==> config.mk <==
export PLATFORM = ihp-sg13g2
export DESIGN_NAME = gate_bist_ctrl_flat
export DESIGN_NICKNAME = d
export VERILOG_FILES = /design/src/rtl/gate_test_pkg.sv /design/src/rtl/gate_bist_ctrl_if.sv /design/src/rtl/gate_bist_settle_timer.sv /design/src/rtl/gate_bist_ctrl.sv /design/src/flat_wrapper.sv
export SDC_FILE = /design/constraint.sdc
export NUM_CORES = 1
export LEC_CHECK = 0
export ABC_AREA = 1
export BUFFER_PORTS_ARGS = -buffer_cell sg13g2_buf_1
export CORE_AREA = 17 17 80 83
export DETAILED_ROUTE_END_ITERATION = 7
export DIE_AREA = 0 0 97 100
export GPL_TIMING_DRIVEN = 0
export PLACE_DENSITY = 0.68
export SLEW_MARGIN = 30
export SYNTH_ARGS = -nofsm -noshare
export SYNTH_HDL_FRONTEND = slang
export SYNTH_HIERARCHICAL = 1
export SYNTH_SLANG_ARGS = --single-unit
==> constraint.sdc <==
create_clock -name clk -period 1.29 [get_ports clk]
set_clock_uncertainty 0.05 [all_clocks]
set_input_delay 0.1935 -clock clk [delete_from_list [all_inputs] [get_ports clk]]
set_output_delay 0.1935 -clock clk [all_outputs]
set_load 0.05 [all_outputs]
==> src/rtl/gate_test_pkg.sv <==
// Shared types and constants for the gate-cell BIST sequencer.
// Truth tables are indexed by {a,b}; bit i is the expected y for a=i[1], b=i[0].
package gate_test_pkg;

    localparam int MAX_SETTLE = 15;

    localparam logic [3:0] TRUTH_NOR  = 4'b0001;
    localparam logic [3:0] TRUTH_NAND = 4'b0111;
    localparam logic [3:0] TRUTH_AND  = 4'b1000;
    localparam logic [3:0] TRUTH_OR   = 4'b1110;

    typedef enum logic [1:0] {
        ST_IDLE   = 2'd0,
        ST_SETTLE = 2'd1,
        ST_SAMPLE = 2'd2,
        ST_DONE   = 2'd3
    } state_e;

endpackage

==> src/rtl/gate_bist_ctrl_if.sv <==
// Control, GUT-drive and result signals between the BIST sequencer and its user.
// master drives start/abort and returns the GUT output; slave is the sequencer.
interface gate_bist_ctrl_if;
    logic       start;
    logic       abort;
    logic       a_out;
    logic       b_out;
    logic       y_in;
    logic       busy;
    logic       done;
    logic       pass;
    logic [2:0] err_cnt;
    logic [3:0] fail_vec;

    modport master (
        output start, abort, y_in,
        input  a_out, b_out, busy, done, pass, err_cnt, fail_vec
    );

    modport slave (
        input  start, abort, y_in,
        output a_out, b_out, busy, done, pass, err_cnt, fail_vec
    );
endinterface

==> src/rtl/gate_bist_settle_timer.sv <==
// Loadable 4-bit down-counter timing how long each vector is held on the GUT.
// Load takes priority over decrement; decrement saturates at zero.
module gate_bist_settle_timer (
    input  logic       clk,
    input  logic       rst,
    input  logic       i_load,
    input  logic [3:0] i_load_val,
    input  logic       i_dec,
    output logic [3:0] o_value,
    output logic       o_zero
);

    logic [3:0] r_cnt;

    always_ff @(posedge clk) begin
        if (rst) begin
            r_cnt <= 4'd0;
        end else if (i_load) begin
            r_cnt <= i_load_val;
        end else if (i_dec && (r_cnt != 4'd0)) begin
            r_cnt <= r_cnt - 4'd1;
        end
    end

    assign o_value = r_cnt;
    assign o_zero  = (r_cnt == 4'd0);

endmodule

==> src/rtl/gate_bist_ctrl.sv <==
// BIST sequencer for one 2-input gate: walks {a,b} through 00..11, holds each SETTLE_CYCLES,
// samples y and accumulates a failure map; done pulses 4*(SETTLE_CYCLES+1) cycles after start.
module gate_bist_ctrl
    import gate_test_pkg::*;
#(
    parameter int         SETTLE_CYCLES = 2,
    parameter logic [3:0] TRUTH         = TRUTH_NOR
) (
    input  logic             clk,
    input  logic             rst,
    gate_bist_ctrl_if.slave  bus
);

    localparam logic [1:0] S_IDLE   = ST_IDLE;
    localparam logic [1:0] S_SETTLE = ST_SETTLE;
    localparam logic [1:0] S_SAMPLE = ST_SAMPLE;
    localparam logic [1:0] S_DONE   = ST_DONE;
    localparam logic [3:0] LOAD_VAL = 4'(SETTLE_CYCLES - 1);

    if ((SETTLE_CYCLES < 1) || (SETTLE_CYCLES > MAX_SETTLE)) begin : g_bad_settle
        $error("gate_bist_ctrl: SETTLE_CYCLES must lie in 1..15");
    end

    logic [1:0] r_state;
    logic [1:0] r_idx;
    logic       r_a;
    logic       r_b;
    logic       r_pass;
    logic [2:0] r_err_cnt;
    logic [3:0] r_fail_vec;

    logic       w_go;
    logic       w_reload;
    logic       w_load;
    logic       w_dec;
    logic       w_zero;
    logic [3:0] w_value;
    logic       w_mismatch;
    logic [3:0] w_fail_next;

    assign w_go     = (r_state == S_IDLE) && bus.start && !bus.abort;
    assign w_reload = (r_state == S_SAMPLE) && !bus.abort && (r_idx != 2'd3);
    assign w_load   = w_go || w_reload;
    assign w_dec    = (r_state == S_SETTLE);

    // Case inequality so an undriven or X output on the GUT is a failure, never a pass.
    assign w_mismatch  = (bus.y_in !== TRUTH[r_idx]);
    assign w_fail_next = r_fail_vec | (w_mismatch ? (4'b0001 << r_idx) : 4'b0000);

    gate_bist_settle_timer u_timer (
        .clk        (clk),
        .rst        (rst),
        .i_load     (w_load),
        .i_load_val (LOAD_VAL),
        .i_dec      (w_dec),
        .o_value    (w_value),
        .o_zero     (w_zero)
    );

    always_ff @(posedge clk) begin
        if (rst) begin
            r_state    <= S_IDLE;
            r_idx      <= 2'd0;
            r_a        <= 1'b0;
            r_b        <= 1'b0;
            r_pass     <= 1'b0;
            r_err_cnt  <= 3'd0;
            r_fail_vec <= 4'd0;
        end else begin
            case (r_state)
                S_IDLE: begin
                    if (w_go) begin
                        r_state    <= S_SETTLE;
                        r_idx      <= 2'd0;
                        r_a        <= 1'b0;
                        r_b        <= 1'b0;
                        r_pass     <= 1'b0;
                        r_err_cnt  <= 3'd0;
                        r_fail_vec <= 4'd0;
                    end
                end
                S_SETTLE: begin
                    if (bus.abort) begin
                        r_state <= S_IDLE;
                    end else if (w_zero) begin
                        r_state <= S_SAMPLE;
                    end
                end
                S_SAMPLE: begin
                    // An abort in the sample cycle throws the sample away.
                    if (bus.abort) begin
                        r_state <= S_IDLE;
                    end else begin
                        if (w_mismatch) begin
                            r_fail_vec <= w_fail_next;
                            r_err_cnt  <= r_err_cnt + 3'd1;
                        end
                        if (r_idx == 2'd3) begin
                            r_state <= S_DONE;
                            r_pass  <= (w_fail_next == 4'd0);
                        end else begin
                            r_idx        <= r_idx + 2'd1;
                            {r_a, r_b}   <= r_idx + 2'd1;
                            r_state      <= S_SETTLE;
                        end
                    end
                end
                default: begin
                    r_state <= S_IDLE;
                end
            endcase
        end
    end

    assign bus.a_out    = r_a;
    assign bus.b_out    = r_b;
    assign bus.busy     = (r_state == S_SETTLE) || (r_state == S_SAMPLE);
    assign bus.done     = (r_state == S_DONE);
    assign bus.pass     = r_pass;
    assign bus.err_cnt  = r_err_cnt;
    assign bus.fail_vec = r_fail_vec;

    a_timer_range: assert property (@(posedge clk) disable iff (rst) w_value <= LOAD_VAL);

endmodule

==> src/flat_wrapper.sv <==
// flat-port wrapper written by rule: the top's interface ports become plain ports
module gate_bist_ctrl_flat import gate_test_pkg::*;
#(
    parameter int         SETTLE_CYCLES = 2,
    parameter logic [3:0] TRUTH         = TRUTH_NOR
)
  (clk, rst, bus_start, bus_abort, bus_y_in, bus_a_out, bus_b_out, bus_busy, bus_done, bus_pass, bus_err_cnt, bus_fail_vec);
  gate_bist_ctrl_if bus_i ();
  input  logic clk;
  input  logic rst;
  input wire logic [$bits(bus_i.start)-1:0] bus_start;
  input wire logic [$bits(bus_i.abort)-1:0] bus_abort;
  input wire logic [$bits(bus_i.y_in)-1:0] bus_y_in;
  output wire logic [$bits(bus_i.a_out)-1:0] bus_a_out;
  output wire logic [$bits(bus_i.b_out)-1:0] bus_b_out;
  output wire logic [$bits(bus_i.busy)-1:0] bus_busy;
  output wire logic [$bits(bus_i.done)-1:0] bus_done;
  output wire logic [$bits(bus_i.pass)-1:0] bus_pass;
  output wire logic [$bits(bus_i.err_cnt)-1:0] bus_err_cnt;
  output wire logic [$bits(bus_i.fail_vec)-1:0] bus_fail_vec;
  assign bus_i.start = bus_start;
  assign bus_i.abort = bus_abort;
  assign bus_i.y_in = bus_y_in;
  assign bus_a_out = bus_i.a_out;
  assign bus_b_out = bus_i.b_out;
  assign bus_busy = bus_i.busy;
  assign bus_done = bus_i.done;
  assign bus_pass = bus_i.pass;
  assign bus_err_cnt = bus_i.err_cnt;
  assign bus_fail_vec = bus_i.fail_vec;
  gate_bist_ctrl #(.SETTLE_CYCLES(SETTLE_CYCLES), .TRUTH(TRUTH)) u_core (.clk(clk), .rst(rst), .bus(bus_i));
endmodule
Word level (Yosys, flattened, before mapping)
Index checks and enable logic that the tools add are counted.
- register bits: 18
- word-level logic and storage cells: 79
- shift-type cells: 1
- add/subtract/negate cells: 3
- muxes and demuxes: 33
- order comparisons: 1
- eq/ne operators: 12
- reductions and logical operators: 19
- bitwise operators: 1
- operators with widths (kind ; number):
    $mux 2 ; 8
    $mux 4 ; 4
    $reduce_and 4->1 ; 3
    $mux 1 ; 10
    $mux 3 ; 3
    $logic_not 4->1 ; 2
    $ne 2x2->1 const B ; 4
    $pmux 4 s2 ; 1
    $eq 2x2->1 const B ; 3
    $pmux 1 s2 ; 3
    $pmux 2 s3 ; 1
    $pmux 3 s2 ; 1
    $logic_and 1x1->1 ; 5
    $ne 2x1->1 const B ; 2
    $or 4x4->4 ; 1
    $pmux 2 s2 ; 1
    $reduce_bool 2->1 ; 2
    $reduce_bool 4->1 ; 1
    $shl 1x2->4 const A ; 1
    $sub 4x1->4 const B ; 1
    $add 3x1->3 const B ; 1
    $lt 2x3->1 const B ; 1
    $ne 3x2->1 const B ; 1
    $add 2x1->2 const B ; 1
    8 further kinds ; 9

Longest topological paths before layout
Gate-level depths: netlist (run 1).
- depth in word-level cells: 9
- depth in mapped cells: 12
- gate-level depth less buffers: 11

Hierarchy
Netlist (run 1), hierarchy kept.
- by module, submodules not included (module ; sequential area each (µm²) ; times used ; cells each ; area each (µm²)):
    gate_bist_ctrl ; 587.9 ; 1 ; 102 ; 1339.0
    gate_bist_settle_timer ; 196.0 ; 1 ; 35 ; 459.0

Worst setup path after synthesis (run 1)
OpenSTA, ideal clock, no wires.
- kind: reg2reg
- start: register u_core.r_state[0]
- end: register u_core.u_timer.r_cnt[1], in the netlist u_core/u_timer/o_value[1]
- library setup time: 0.129 ns
- required time: 1.111 ns
- period minus slack after synthesis: 1.171 ns
- data arrival time: 0.992 ns
- stages on the path, launching flop included: 11
- setup slack: 0.119 ns
- buffers on the path: 1
- cells stage by stage: dfrbpq_1 -> nor2_1 -> nand3_1 -> nand2b_1 -> buf_8 -> inv_1 -> a21oi_1 -> inv_2 -> nand3b_1 -> nor2_1 -> nor3_1
- longest elaborated chain between the ends: 5
- elaborated cells between the ends (all ways): 10
- classes of those cells: eq/ne (2); reduce/logical (8)
- ends and longest elaborated chain (item ; RTL line ; text):
    from (decl) ; gate_bist_ctrl.sv:24 ; logic [1:0] r_state;
    from (signal assigned) ; gate_bist_ctrl.sv:62 ; r_state <= S_IDLE;
    from (signal assigned) ; gate_bist_ctrl.sv:73 ; r_state <= S_SETTLE;
    from (signal assigned) ; gate_bist_ctrl.sv:84 ; r_state <= S_IDLE;
    $eq 2x2->1 / $logic_not 2->1 (equally long branches) ; gate_bist_ctrl.sv:42, gate_bist_ctrl.sv:41 ;
    $logic_and 1x1->1, on equally long branches (2 in series) ; gate_bist_ctrl.sv:42, gate_bist_ctrl.sv:41 ;
    $logic_or 1x1->1 (*) ; gate_bist_ctrl.sv:43 ; assign w_load = w_go || w_reload;
    net u_core.w_load ; gate_bist_ctrl.sv:34 ; logic w_load;
    $reduce_or 2->1 (no source line) (*) ; n/a ;
    to (signal assigned) ; gate_bist_settle_timer.sv:19 ; r_cnt <= i_load_val;
    to (signal assigned) ; gate_bist_settle_timer.sv:21 ; r_cnt <= r_cnt - 4'd1;
    to (decl) ; gate_bist_settle_timer.sv:13 ; logic [3:0] r_cnt;
The timed path passes the listed nets; every way through them passes the cells marked *.
A chain may end at the register's enable or synchronous reset.

Worst setup path in the final report (run 1)
- start: register u_core.r_state[0]
- end: register u_core.u_timer.r_cnt[2], in the netlist u_core/u_timer/o_value[2]
Same word-level chain as after synthesis.

==> impl_metrics.csv, run 1 <==
group,metric,value,unit
run_status,status,"finished, final reports clean",
cts,cts_max_path_buffers,2,
global_routing,global_route.usage.total,5.17,%
finish,drive_above_1_share,13.4,%
cts,cts_inserted_buffers,5,
sta,min_period,1.21,ns
synth,synth_area_leader_cell,"dfrbpq_1",
setup_path,critPathRequiredTime,1.31,ns
global_routing,grt_pass1_wl,5.38,mm
placement,dpl.hpwl,2.43,mm
cts,htreeDepth,2,
cts,cts_tree,"done",
synth,synth_area,1800,sq um
placement,place_congestion,0.451,
detailed_routing,drt_iter0_markers,47,
floorplanning,well_tap_count,0,
finish,fin_util,58.8,%
synth,synth_top_area_share,43.6,%
detailed_routing,dr_wl_metal4,188,um
setup_path,end_kind,"flip-flop",
detailed_routing,ant_nets,0,
cts,cts.sinks,16,
power_and_ir_drop,peakVddDrop,3.34,mV
power_and_ir_drop,p_per_area,457,nW/um^2
sta,fin_ws,0.0783,ns
global_routing,grt_max_degree,9,
sta,slew_violations,0,
finish,layout.nets,194,
synth,ys_seq_area_share,43.6,%
synth,synth_cells,137,
sta,fmax,825,MHz
global_routing,first_global_vias,918,
global_routing,grt-ovfl-total,0,
setup_path,crit_fanout,8,
synth,synth_commonest_cells,"nand2_1 (26), a21oi_1 (18), dfrbpq_1 (16), inv_1 (16)",
finish,areaGrowthSynthToFinish,23.5,%
setup_path,start_kind,"flip-flop",
synth,yosysMostFrequentCell,"nand2_1",
synth,yosys_warnings,5,
hold_path,hold_class,"in -> reg",
floorplanning,die_width,97,um
floorplanning,start_util,47.6,%
synth,synth_area_leaders,"dfrbpq_1 (44%), nand2_1 (10%), a21oi_1 (9.1%), nand3_1 (7.1%), nor2_1 (5.7%)",
placement,place_ws,-0.401,ns
cts,path_clk_slew,0.05,ns
floorplanning,die_area,9700,sq um
sta,worst_pin_slew,0.230,ns
synth,avgSynthCellArea,13.1,sq um
detailed_routing,wl_metal3,1.19,mm
power_and_ir_drop,p_sw,0.000196,W
synth,synth_cell_types,22,
detailed_routing,metal2Wirelength,1.88,mm
detailed_routing,wl_per_cell,17.6,um
finish,num_antenna_cells,0,
sta,finalHoldViolCount,0,
power_and_ir_drop,combPwrFrac,13.3,%
floorplanning,row_count,16,
placement,portBuffers,16,
flow_run,cap_viol_max_count,0,
cts,cts_root_buffer,"buf_2",
floorplanning,coreArea,3770,sq um
sta,slew-limit-headroom,90.8,%
sta,finalSetupViolCount,0,
detailed_routing,vias,991,
setup_path,critPathKind,"reg -> reg",
detailed_routing,viasPerCell,5.30,
sta,fin_setup_tns,0,ns
power_and_ir_drop,seqPwrFrac,69.1,%
synth,synthFlopType,"dfrbpq_1",
detailed_routing,drtPass1Iterations,4,
cts,ctsHoldBuffers,0,
power_and_ir_drop,p_int,0.000819,W
global_routing,antenna_found_initial,0,
sta,drv_fanout,0,
setup_path,critPathArrivalTime,1.23,ns
power_and_ir_drop,power.clock.fraction,17.6,%
synth,ys_ff_latch,16,
floorplanning,io_pins,17,
cts,clock_latency,0.18,ns
detailed_routing,drc,0,
finish,fillers,220,
power_and_ir_drop,p_total,0.00102,W
power_and_ir_drop,switching_share,19.3,%
power_and_ir_drop,p_leak,104,nW
sta,post-route-period-util,93.9,%
floorplanning,die_h,100,um
detailed_routing,drt-total-wl,3.29,mm
cells in the final DEF (no fill, tap or decap), types with 2 or more instances in the layout:
cell      instances
buf_1            25
inv_2             2
nand2_2           3
nor2_1           12
inv_4             2
nor3_1            3
nand3_1          14
dfrbpq_1         14
buf_2             7
buf_8             2
a21oi_1          17
o21ai_1           7
tielo             3
dfrbpq_2          2
nand2_1          26
nand3b_1          3
tiehi            17
inv_1            14
nand2b_1          3
nor2_2            4
registers in the layout, summed over array words and instances, names as in the netlist:
name                    cells
u_core/bus.pass             1
u_core/bus.fail_vec         4
u_core/r_state              2
u_core/r_idx                2
u_core/u_timer/o_value      4
u_core/bus.err_cnt          3
cell type report:
class                   count  area (sq um)  share of cell area, %
multi-input cells          98           869                   39.1
flip-flops and latches     16           787                   35.5
repair buffers             28           223                   10.0
tie cells                  20           145                   6.54
inverters                  18           112                   5.07
clock buffers               5          45.4                   2.04
plain buffers               2          38.1                   1.72
power by group through the flow:
stage	Clock (W)	Sequential (W)	Combinational (W)
after floorplan	0	0.000717	0.0000807
after global placement	0	0.000711	0.000111
after detailed placement	0	0.000710	0.000119
after CTS	0.000188	0.000700	0.000126
after global routing	0.000213	0.000701	0.000151
final	0.000179	0.000701	0.000135
logic make-up after synthesis:
family | Yosys count | share of synthesized area (%)
AND/OR/NAND/NOR | 71 | 33.0
AO/OA/AOI/OAI | 25 | 12.6
buffers and inverters | 20 | 7.97
flip-flops | 16 | 43.6
other | 3 | 1.21
XOR/XNOR | 2 | 1.61
final timing paths:
check / start / endpoint / slack [ns] / cells past startpoint
worst max-delay path: u_core/r_state[0] / u_core/u_timer/o_value[2] / 0.08 / 11
worst min-delay path: rst / u_core/u_timer/o_value[3] / 0.12 / 2
worst max register to register: u_core/r_state[0] / u_core/u_timer/o_value[2] / 0.08 / 11
worst min register to register: u_core/bus.fail_vec[3] / u_core/bus.fail_vec[3] / 0.27 / 2
worst max-delay path, stage by stage (launching register included):
cell	delay [ns]
dfrbpq_2	0.22
nor2_2	0.07
nand3_1	0.11
nand2b_1	0.09
buf_8	0.09
buf_8	0.08
inv_2	0.04
a21oi_2	0.10
buf_2	0.11
a21oi_1	0.03
nor2_1	0.09
nor3_2	0.04
per-stage QoR:
step / std cells / hold WS, ns / area (sq um)
floorplan: 154 / 0.196 / 1920
global placement: 170 / 0.253 / 2040
detailed placement: 173 / 0.256 / 2060
CTS: 183 / 0.0905 / 2160
global route: 187 / 0.102 / 2220
finish: 187 / 0.116 / 2220
routing by layer:
metal   vias up  GRT usage [%]  part of all wire (%)
Metal5        -              0                  0.88
Metal1      540              -                     -
Metal3       38           7.06                    36
Metal4        3              0                   5.7
Metal2      410           14.8                    57
repair_timing:
action	4_1_cts	5_1_grt
setup endpoints to repair	9	12
gates resized for setup	7	7
pin swaps	1	1
endpoints found under the hold margin	0	0
setup buffers	5	4
Note: power is estimated with default switching activity, not from simulation.
==> inputs of run 2 (changes only) <==
--- a/config.mk
+++ b/config.mk
@@ -11,9 +11,8 @@
 export DETAILED_ROUTE_END_ITERATION = 7
 export DIE_AREA = 0 0 97 100
 export GPL_TIMING_DRIVEN = 0
-export PLACE_DENSITY = 0.68
+export PLACE_DENSITY = 0.64
 export SLEW_MARGIN = 30
 export SYNTH_ARGS = -nofsm -noshare
 export SYNTH_HDL_FRONTEND = slang
-export SYNTH_HIERARCHICAL = 1
 export SYNTH_SLANG_ARGS = --single-unit
==> impl_metrics.csv, run 2 <==
group,metric,value,unit
cts,cts_inserted_buffers,5,
hold_path,min_path_cells,2,
sta,drv_fanout,0,
power_and_ir_drop,peakVddDrop,2.60,mV
sta,slew_violations,0,
setup_path,critPathArrivalTime,0.93,ns
hold_path,hold_class,"in -> reg",
sta,min_period,1.17,ns
global_routing,grt_max_degree,9,
sta,post-route-period-util,90.8,%
floorplanning,start_util,43.8,%
detailed_routing,drc,0,
global_routing,first_global_vias,862,
placement,dpl.hpwl,2.25,mm
finish,fillers,250,
finish,final_common_cell,"nand2_1",
floorplanning,well_tap_count,0,
sta,fin_setup_tns,0,ns
cts,cts_root_buffer,"buf_2",
detailed_routing,vias,863,
placement,place_ws,0.180,ns
floorplanning,die_h,100,um
synth,ys_seq_area_share,47.4,%
finish,layout.nets,170,
finish,areaGrowthSynthToFinish,17.2,%
synth,synth_cells,126,
floorplanning,die_width,97,um
synth,ys_ff_latch,16,
floorplanning,die_area,9700,sq um
floorplanning,io_pins,17,
cts,cts.sinks,16,
detailed_routing,ant_nets,0,
synth,avgSynthCellArea,13.1,sq um
floorplanning,coreArea,3770,sq um
cts,cts_tree,"done",
finish,drive_above_1_share,7.36,%
detailed_routing,viasPerCell,5.29,
global_routing,grt_pass1_wl,4.73,mm
synth,yosys_warnings,1,
placement,portBuffers,15,
setup_path,r2r_cells,9,
sta,finalHoldViolCount,0,
cts,clock_latency,0.18,ns
global_routing,global_route.usage.total,4.67,%
sta,worst_pin_slew,0.232,ns
finish,mostFrequentLayoutCells,"nand2_1 (29), inv_1 (17), buf_1 (17)",
detailed_routing,drt-total-wl,2.81,mm
finish,multi_input_area,753,sq um
setup_path,end_kind,"output pin",
placement,place_congestion,0.477,
cts,cts_max_path_buffers,2,
detailed_routing,drt_iter0_markers,69,
cts,ctsHoldBuffers,0,
floorplanning,row_count,16,
finish,num_antenna_cells,0,
setup_path,start_kind,"flip-flop",
synth,synth_top_area_share,47.4,%
synth,synthFlopType,"dfrbpq_1",
setup_path,critPathKind,"reg -> out",
synth,synth_area,1650,sq um
global_routing,antenna_found_initial,0,
cts,htreeDepth,2,
power_and_ir_drop,p_per_area,470,nW/um^2
setup_path,crit_fanout,5,
sta,finalSetupViolCount,0,
flow_run,cap_viol_max_count,0,
cts,path_clk_slew,0.05,ns
synth,synth_area_leaders,"dfrbpq_1 (47%), nand2_1 (13%), a21oi_1 (8.2%), nor2_1 (6.1%), inv_1 (5.6%)",
synth,synth_cell_types,17,
run_status,status,"finished, final reports clean",
global_routing,grt-ovfl-total,0,
sta,fin_ws,0.118,ns
sta,fmax,853,MHz
setup_path,critPathRequiredTime,1.05,ns
sta,grt_setup_unrepaired,"no",
power_and_ir_drop,p_leak,114,nW
synth,synth_commonest_cells,"nand2_1 (29), inv_1 (17), dfrbpq_1 (16)",
detailed_routing,wl_per_cell,17.2,um
sta,slew-limit-headroom,90.7,%
synth,yosysMostFrequentCell,"nand2_1",
finish,seq_area,784,sq um
detailed_routing,drtPass1Iterations,4,
synth,synth_area_leader_cell,"dfrbpq_1",
[run 2: changes by cell type in the layout (fill, tap and decap cells not counted), moves of 3 or more]
cell / delta
inv_1: +3
nand2_1: +3
tielo: -3
nand3_1: -7
nor2b_1: +4
buf_1: -8
nand3b_1: -3
[run 2: worst paths after layout]
| kind | from | to | slack [ns] |
|---|---|---|---|
| worst max-delay path | u_core.r_state[1] | bus_busy | 0.12 |
| worst min-delay path | rst | u_core.bus.err_cnt[2] | 0.20 |
| worst max register to register | u_core.bus.b_out | u_core.bus.err_cnt[1] | 0.17 |
| worst min register to register | u_core.bus.b_out | u_core.bus.b_out | 0.23 |
[run 2: timing repair]
action                                  CTS  global route
setup buffers                             0             1
hold endpoints to repair                  0             0
gates resized for setup                   0             0
endpoints found under the setup margin    0             1
[run 2: kinds of logic (layout without fill, tap and decap cells)]
| logic type | after synthesis | count (layout) | share of synthesized area [%] |
|---|---|---|---|
| other | 1 | 16 | 0.439 |
| flip-flops | 16 | 16 | 47.4 |
| buffers and inverters | 19 | 41 | 6.69 |
| AO/OA/AOI/OAI | 24 | 24 | 13.5 |
| AND/OR/NAND/NOR | 66 | 66 | 32.0 |
[run 2: where the power goes]
| group | internal, W | total [W] | switching (W) |
|---|---|---|---|
| clock | 0.0000765 | 0.000181 | 0.000105 |
| sequential | 0.000675 | 0.000679 | 0.00000365 |
| combinational | 0.0000146 | 0.0000525 | 0.0000379 |
[run 2: layout make-up]
cell class,count,area share (%)
Clock buffer,5,2.34
Multi-Input combinational cell,90,38.8
Buffer,1,0.374
Sequential cell,16,40.4
Inverter,18,5.33
Tie cell,16,5.99
Timing Repair Buffer,17,6.74
[run 2: metrics by stage]
stage	power, W	utilization (%)	hold slack [ns]	instances	cell area [sq um]
after floorplan	0.000726	-	0.238	141	1760
after global placement	0.000739	49.6	0.248	156	1870
after detailed placement	0.000740	49.8	0.214	157	1880
after CTS	0.000918	51.0	0.202	162	1930
after global routing	0.000950	51.4	0.198	163	1940
final	0.000912	51.4	0.202	163	1940
[run 2: layer usage]
metal | vias to the layer above | global-route usage (%) | routed length, um
Metal5 | - | 0 | 0
Metal4 | 0 | 0 | 60
Metal3 | 14 | 7.52 | 1380
Metal2 | 379 | 11.8 | 1370
Metal1 | 470 | - | -
[run 2: worst max-delay path, stage by stage, from the launching register on]
cell,delay (ns)
dfrbpq_1,0.24
inv_4,0.04
nor2_2,0.09
inv_1,0.11
nand2_1,0.06
buf_1,0.20
